<file path="src/rtl/seq_det_pkg.sv">
// Shared constants, state type and parameter checks for the serial
// pattern detector family.
package seq_det_pkg;

    localparam logic MODE_NONOVL = 1'b0;
    localparam logic MODE_OVL    = 1'b1;

    typedef enum logic {
        ST_FILLING = 1'b0,
        ST_ARMED   = 1'b1
    } det_state_e;

    function automatic bit pat_w_legal(input int w);
        return (w >= 2) && (w <= 32);
    endfunction

endpackage

</file>
<file path="src/rtl/sat_counter.sv">
// Saturating up-counter with synchronous clear; clear beats increment.
module sat_counter #(
    parameter int COUNT_W = 8
) (
    input  logic               clk,
    input  logic               rstn,
    input  logic               clr,
    input  logic               inc,
    output logic [COUNT_W-1:0] count
);

    logic [COUNT_W-1:0] count_reg;

    always_ff @(posedge clk) begin
        if (!rstn) begin
            count_reg <= '0;
        end else if (clr) begin
            count_reg <= '0;
        end else if (inc && (count_reg != {COUNT_W{1'b1}})) begin
            count_reg <= count_reg + COUNT_W'(1);
        end
    end

    assign count = count_reg;

endmodule

</file>
<file path="src/rtl/seq_pattern_det.sv">
// Run-time programmable serial pattern detector with don't-care mask,
// overlap / non-overlap modes, registered match pulse and match counter.
module seq_pattern_det
    import seq_det_pkg::*;
#(
    parameter int PAT_W   = 3,
    parameter int COUNT_W = 8
) (
    input  logic               clk,
    input  logic               rstn,
    input  logic               cfg_load,
    input  logic [PAT_W-1:0]   cfg_pattern,
    input  logic [PAT_W-1:0]   cfg_mask,
    input  logic               cfg_overlap,
    input  logic               in_valid,
    input  logic               in,
    input  logic               cnt_clr,
    output logic               out,
    output logic [COUNT_W-1:0] match_cnt,
    output logic               hist_full
);

    localparam int FILL_W = $clog2(PAT_W + 1);
    localparam logic [FILL_W-1:0] FILL_MAX = FILL_W'(PAT_W);

    if (!pat_w_legal(PAT_W)) begin : g_bad_pat_w
        $error("seq_pattern_det: PAT_W must be in 2..32");
    end

    logic [PAT_W-1:0]  pat_q;
    logic [PAT_W-1:0]  mask_q;
    logic              ovl_q;
    logic [PAT_W-1:0]  hist_reg, hist_next;
    logic [FILL_W-1:0] fill_reg, fill_next;
    logic              out_reg, out_next;
    logic              match;
    logic [PAT_W-1:0]  shifted;
    logic [FILL_W-1:0] fill_inc;
    det_state_e        state;

    always_ff @(posedge clk) begin
        if (!rstn) begin
            pat_q    <= '0;
            mask_q   <= '1;
            ovl_q    <= MODE_OVL;
            hist_reg <= '0;
            fill_reg <= '0;
            out_reg  <= 1'b0;
        end else begin
            if (cfg_load) begin
                pat_q  <= cfg_pattern;
                mask_q <= cfg_mask;
                ovl_q  <= cfg_overlap;
            end
            hist_reg <= hist_next;
            fill_reg <= fill_next;
            out_reg  <= out_next;
        end
    end

    always_comb begin
        hist_next = hist_reg;
        fill_next = fill_reg;
        out_next  = 1'b0;
        match     = 1'b0;
        shifted   = {hist_reg[PAT_W-2:0], in};
        fill_inc  = (fill_reg == FILL_MAX) ? fill_reg : fill_reg + FILL_W'(1);

        if (cfg_load) begin
            // A bit arriving with a config load is discarded along with the history.
            hist_next = '0;
            fill_next = '0;
        end else if (in_valid) begin
            match    = (fill_inc == FILL_MAX) && (((shifted ^ pat_q) & mask_q) == '0);
            out_next = match;
            if (match && (ovl_q == MODE_NONOVL)) begin
                hist_next = '0;
                fill_next = '0;
            end else begin
                hist_next = shifted;
                fill_next = fill_inc;
            end
        end
    end

    assign state     = (fill_reg == FILL_MAX) ? ST_ARMED : ST_FILLING;
    assign hist_full = (state == ST_ARMED);
    assign out       = out_reg;

    sat_counter #(
        .COUNT_W(COUNT_W)
    ) u_match_cnt (
        .clk  (clk),
        .rstn (rstn),
        .clr  (cnt_clr),
        .inc  (match),
        .count(match_cnt)
    );

endmodule

</file>
<file path="config.mk">
export PLATFORM = asap7
export DESIGN_NAME = seq_pattern_det
export DESIGN_NICKNAME = d
export VERILOG_FILES = /design/src/rtl/seq_det_pkg.sv /design/src/rtl/sat_counter.sv /design/src/rtl/seq_pattern_det.sv
export SDC_FILE = /design/constraint.sdc
export NUM_CORES = 1
export LEC_CHECK = 0
export BUFFER_PORTS_ARGS = -buffer_cell BUFx3_ASAP7_75t_R
export CORE_MARGIN = 2
export CORE_UTILIZATION = 57
export CORNER = BC
export DETAILED_ROUTE_END_ITERATION = 8
export GPL_TIMING_DRIVEN = 0
export PLACE_DENSITY = 0.85
export REMOVE_ABC_BUFFERS = 1
export SLEW_MARGIN = 10
export SYNTH_ARGS = -nofsm -noshare
export SYNTH_HDL_FRONTEND = slang
export SYNTH_SLANG_ARGS = --single-unit
</file>
<file path="constraint.sdc">
# times in ps, capacitances in fF
create_clock -name clk -period 260 [get_ports clk]
set_input_delay 13 -clock clk [delete_from_list [all_inputs] [get_ports clk]]
set_output_delay 13 -clock clk [all_outputs]
set_load 2 [all_outputs]
</file>
==> results.toml, run 1 <==
[cts]
cts-root-buf = "BUFx2"
cts_sinks = 20
cts_buffers = 3
clk_pin_slew_worst_paths_ps = 25
h-tree-depth = 1
cts.path.max_buffers = 2
ctsResizeCount = 0
clkLatencyLatePin_ps = 34
cts_tree = "done"

[pwr]
power.density_nw_per_um2 = 12200
peakVddDrop_mv = 4.52
leakage_nw = 10.7
power.total_w = 0.000209

[setup_path]
crit_fanout = 11
crit_start = "u_match_cnt.count[1]"
cp.required_ps = 289
reg2reg_from = "u_match_cnt.count[1]"
worstPathArrival_ps = 211
start_kind = "flop"
end_kind = "flop"
critPathKind = "reg2reg"

[placement]
routabilityCongestion = 0.498
place_inst = 162
io_buffers = 22
place_hpwl_um = 198

[detailed_routing]
dr.pass1.iters = 4
vias_per_cell = 5.68
ant_nets = 0
detail_route.wl_per_cell_um = 1.37
vias = 972
drt_iter0_drc = 10
finalWirelength_um = 234
drc = 0

[layout]
syn_to_final_growth_pct = 24.7
final_nets = 151
antennaDiodeCount = 0
layout.cells.non_filler = 171
fill_cells = 117
largest_reg_flops = 8
layout_common_cells = "BUFx3 (22), DFFHQNx1 (20), INVx1 (17), NAND2x1 (14), AO21x1 (9)"
final_common_cell = "BUFx3"
layout-drive-gt1-share_pct = 40.9
final_core_util_pct = 77.7

[floorplan]
io_pins = 23
die_area_sq_um = 79.4
rows = 17
fp.coreArea_sq_um = 22.1
chipWidth_um = 8.91
die_h_um = 8.91
initial_utilization_pct = 62.3

[run]
cap_viol_max_count = 0

[timing]
finClkSkew_ps = 2.53
clock.fmax_ghz = 5.49
period_needed_ps = 182
finalHoldViolations = 0
final_max_slew_viol_count = 0
rsz0062_at_grt = "no"
maxSlewHeadroom_pct = 74.9
worst_pin_slew_ps = 80.3
setup-tns-final_ps = 0
finalCritPeriodShare_pct = 70.1
setup_viol = 0

[grt]
grt_usage_pct = 3.88
grt_max_degree = 15
grt_overflow_total = 0
grt_pass1_wl_um = 405
grt_pass1_vias = 956

[logic_synthesis]
netlist_top_cells_area = "DFFHQNx1 (42%), NAND2x1 (8.9%), AO21x1 (5.7%), INVx1 (5.4%), OA211x2 (5.1%)"
ys_seq_elements = 20
synthesis.area_sq_um = 13.7
postSynthCellCount = 108
avgSynthCellArea_sq_um = 0.127
ys_seq_area_share_pct = 42.5
yosysUniqueCellTypes = 22
synth.largest_area_cell = "DFFHQNx1"
yosys_warnings = 1
synth.top_cell.area_share_pct = 42.5

[status]
status = "finished clean"

[hold_path]
min_from = "cnt_clr"
worstHoldPathType = "in2reg"
[cell type report]
type                            instances  area (sq um)  area share [%]
Multi-Input combinational cell         69          6.94            40.5
Sequential cell                        20          5.83            34.0
Timing Repair Buffer                   27          2.29            13.4
Tap cell                               34         0.991            5.79
Inverter                               17         0.744            4.34
Clock buffer                            4         0.335            1.96
[per-layer routing]
layer	routed length, um	track usage [%]
M2	91	7.56
M6	0	0
M7	0	0
M4	18	1.91
M3	109	7.71
M5	15	1.78
[per-stage QoR]
stage / instance area (sq um) / worst slack [ps] / hold WS [ps]
3_3_place_gp: 16.4 / 76.4 / 30.4
2_1_floorplan: 13.5 / 83.2 / 12.5
4_1_cts: 17.1 / 78.3 / 0.146
6_report: 17.1 / 77.8 / 1.23
5_1_grt: 17.1 / 72.3 / 0.155
3_5_place_dp: 16.4 / 75.1 / 30.3
[power breakdown]
part	total [W]	switching, W	internal, W	leakage [nW]
sequential	0.000122	0.00000300	0.000119	3.15
combinational	0.0000266	0.0000112	0.0000155	7.34
clock	0.0000610	0.0000360	0.0000250	0.217
[worst max-delay path, stage by stage (launching register included)]
cell	delay, ps
DFFHQNx1	48
OR5x1	40
OR4x1	28
AND3x2	25
NAND2x1	12
AND3x2	20
[synth_stat cells]
cell	n
AND2x2	2
AND3x1	3
AND3x2	5
AO21x1	9
AOI211x1	2
AOI21x1	3
BUFx2	1
BUFx6f	1
DFFHQNx1	20
INVx1	17
NAND2x1	14
NOR2x1	6
OA211x2	6
OA21x2	3
OA22x2	1
OAI21x1	1
OR2x2	5
OR3x1	4
OR4x1	1
OR5x1	1
XNOR2x2	2
XOR2x2	1
[logic make-up after synthesis]
kind of cell,after synthesis,share of synthesized area [%]
and+or+nand+nor,41,27.0
AOI/OAI and AO/OA,25,20.1
DFF,20,42.5
buffers and inverters,19,7.01
xor gates and xnor gates,3,3.50
[timing repair]
item                                   4_1_cts  5_1_grt
endpoints found under the hold margin        4        1
hold buffers                                 4        1
setup endpoints to repair                    0        0
setup buffers                                0        0
[final timing paths]
kind / to / slack, ps / cells past startpoint
max: u_match_cnt.count[4] / 78 / 5
min reg2reg: u_match_cnt.count[7] / 39 / 1
min: u_match_cnt.count[5] / 1 / 4
max reg2reg: u_match_cnt.count[4] / 78 / 5
Note: power is estimated with default switching activity, not from simulation.
==> run 2, diff against run 1 <==
- ABC_AREA: default -> 1
- CORE_UTILIZATION: 57 -> 56
- PLACE_DENSITY: 0.85 -> 0.82
- clock period: 260 -> 170 ps (I/O delays scaled with it)
==> run 2 against run 1 <==
- worst hold slack improved by 1.6 ps
- utilization fell by 5.8 points
- non-clock buffer count grew 7
- clock skew down 0.18 ps
- global-route usage is 0.44 points higher
- via count rose by 24%
- count of clock-buffer cells in the layout shrank 1
- die area increased by 15%
- flip-flop and latch count unchanged
- synthesized area up 26%
- critical path type unchanged
==> results.toml, run 2 <==
[floorplan]
die_h_um = 9.56
die_area_sq_um = 91.5
initial_utilization_pct = 58.3
chipWidth_um = 9.56
rows = 20
fp.coreArea_sq_um = 29.7
io_pins = 23

[grt]
grt_overflow_total = 0
grt_max_degree = 11
grt_usage_pct = 4.32
grt_pass1_vias = 1163
grt_pass1_wl_um = 510

[detailed_routing]
vias = 1207
finalWirelength_um = 316
drt_iter0_drc = 12
ant_nets = 0
dr.pass1.iters = 2
drc = 0
detail_route.wl_per_cell_um = 1.52
vias_per_cell = 5.80

[layout]
layout_common_cells = "BUFx3 (22), INVx1 (20), DFFHQNx1 (19), NOR2x1 (15), BUFx2 (15)"
layout.cells.non_filler = 208
seq_area_sq_um = 5.85
final_nets = 183
layout-drive-gt1-share_pct = 38.1
final_common_cell = "BUFx3"
syn_to_final_growth_pct = 23.3
antennaDiodeCount = 0
fill_cells = 163
largest_reg_flops = 8
multi_input_area_sq_um = 10.2

[setup_path]
start_kind = "flop"
worstPathArrival_ps = 189
crit_fanout = 8
end_kind = "flop"
critPathKind = "reg2reg"
cp.required_ps = 195

[status]
status = "finished clean"

[logic_synthesis]
synthTopCellsByCount = "DFFHQNx1 (20), INVx1 (20), NOR2x1 (15), AO21x1 (13)"
synth.top_cell.area_share_pct = 33.6
synthesis.area_sq_um = 17.3
yosys_warnings = 1
netlist_top_cells_area = "DFFHQNx1 (34%), NOR2x1 (7.6%), NAND3x1 (7.4%), AOI21x1 (6.7%), OAI21x1 (6.7%)"
synth-main-ff-cell = "DFFHQNx1"
yosysUniqueCellTypes = 23
postSynthCellCount = 133
async_reset_ff_share_pct = 0
ys_seq_elements = 20
synth.largest_area_cell = "DFFHQNx1"
ys_seq_area_share_pct = 33.6
avgSynthCellArea_sq_um = 0.130

[cts]
cts_tree = "done"
cts.path.max_buffers = 2
cts_sinks = 20
cts-root-buf = "BUFx2"
h-tree-depth = 1
cts_buffers = 3
clkLatencyLatePin_ps = 34
clk_pin_slew_worst_paths_ps = 24

[hold_path]
worstHoldPathType = "in2reg"

[run]
cap_viol_max_count = 0

[timing]
period_needed_ps = 164
finalHoldViolations = 0
finalCritPeriodShare_pct = 96.2
finClkSkew_ps = 2.35
final_max_slew_viol_count = 0
clock.fmax_ghz = 6.12
hold_ws_ps = 2.87
setup_viol = 0
maxSlewHeadroom_pct = 80.8
rsz0062_at_grt = "no"
worst_pin_slew_ps = 61.3

[pwr]
peakVddDrop_mv = 9.72
power.density_nw_per_um2 = 15200
leakage_nw = 12.7

[placement]
routabilityCongestion = 0.486
place_inst = 193
io_buffers = 22
place_hpwl_um = 241
-- run 2: through the flow --
step / area (sq um) / TNS (ps) / setup WS [ps] / util, % / power (W)
6_report: 21.4 / 0 / 6.47 / 71.9 / 0.000324
5_1_grt: 21.4 / 0 / 0.763 / 71.9 / 0.000333
4_1_cts: 21.4 / 0 / 4.23 / 71.8 / 0.000325
3_5_place_dp: 20.3 / -13.6 / -2.65 / 68.1 / 0.000247
3_3_place_gp: 20.3 / -3.83 / -1.36 / 68.1 / 0.000246
2_1_floorplan: 17.2 / 0 / 7.93 / - / 0.000233
-- run 2: what timing repair did --
item / 4_1_cts / 5_1_grt
setup buffers: 0 / 0
endpoints found under the hold margin: 8 / 0
resized for setup: 0 / 1
hold buffers: 12 / 0
setup endpoints to repair: 0 / 6
-- run 2: critical path: stages, from the launching register on --
cell and delay [ps]:
DFFHQNx2 55, NOR2x2 15, AND3x4 26, NAND3x2 23
INVx8 14, OAI21x1 9, AOI21x1 9
-- run 2: metal layers --
layer / track usage, % / wire [um] / part of all wire [%] / vias up
M5: 2.11 / 20 / 6.3 / 2
M1: - / - / - / 494
M2: 9.04 / 122 / 39 / 646
M7: 0 / 0 / 0 / -
M4: 1.90 / 22 / 7.0 / 20
M6: 0 / 0 / 0 / 0
M3: 8.08 / 150 / 47 / 45
-- run 2: path summary, 6_finish.rpt --
| check | from | end | slack, ps | cells after the start |
|---|---|---|---|---|
| worst min register to register | u_match_cnt.count[7] | u_match_cnt.count[7] | 39 | 1 |
| worst min-delay path | rstn | out | 3 | 3 |
| worst max-delay path | u_match_cnt.count[0] | u_match_cnt.count[1] | 6 | 6 |
| worst max register to register | u_match_cnt.count[0] | u_match_cnt.count[1] | 6 | 6 |
-- run 2: logic make-up (layout without fill, tap and decap cells) --
| logic type | count (synthesis) | after routing | synth area share [%] |
|---|---|---|---|
| simple gates | 44 | 44 | 30.1 |
| compound gates | 38 | 38 | 23.1 |
| buf+inv | 25 | 60 | 7.57 |
| flops | 20 | 20 | 33.6 |
| xor+xnor | 6 | 6 | 5.55 |
-- run 2: power by group --
group          internal (W)  switching, W
Sequential         0.000182    0.00000599
Combinational     0.0000301     0.0000289
Clock             0.0000242     0.0000530
Total              0.000236     0.0000879
-- run 2: area by class of cell --
| type | count | share of cell area [%] |
|---|---|---|
| clock buffers | 3 | 1.02 |
| well taps | 40 | 5.46 |
| repair buffers | 34 | 13.1 |
| inverters | 23 | 5.39 |
| flip-flops and latches | 20 | 27.4 |
| multi-input cells | 88 | 47.7 |
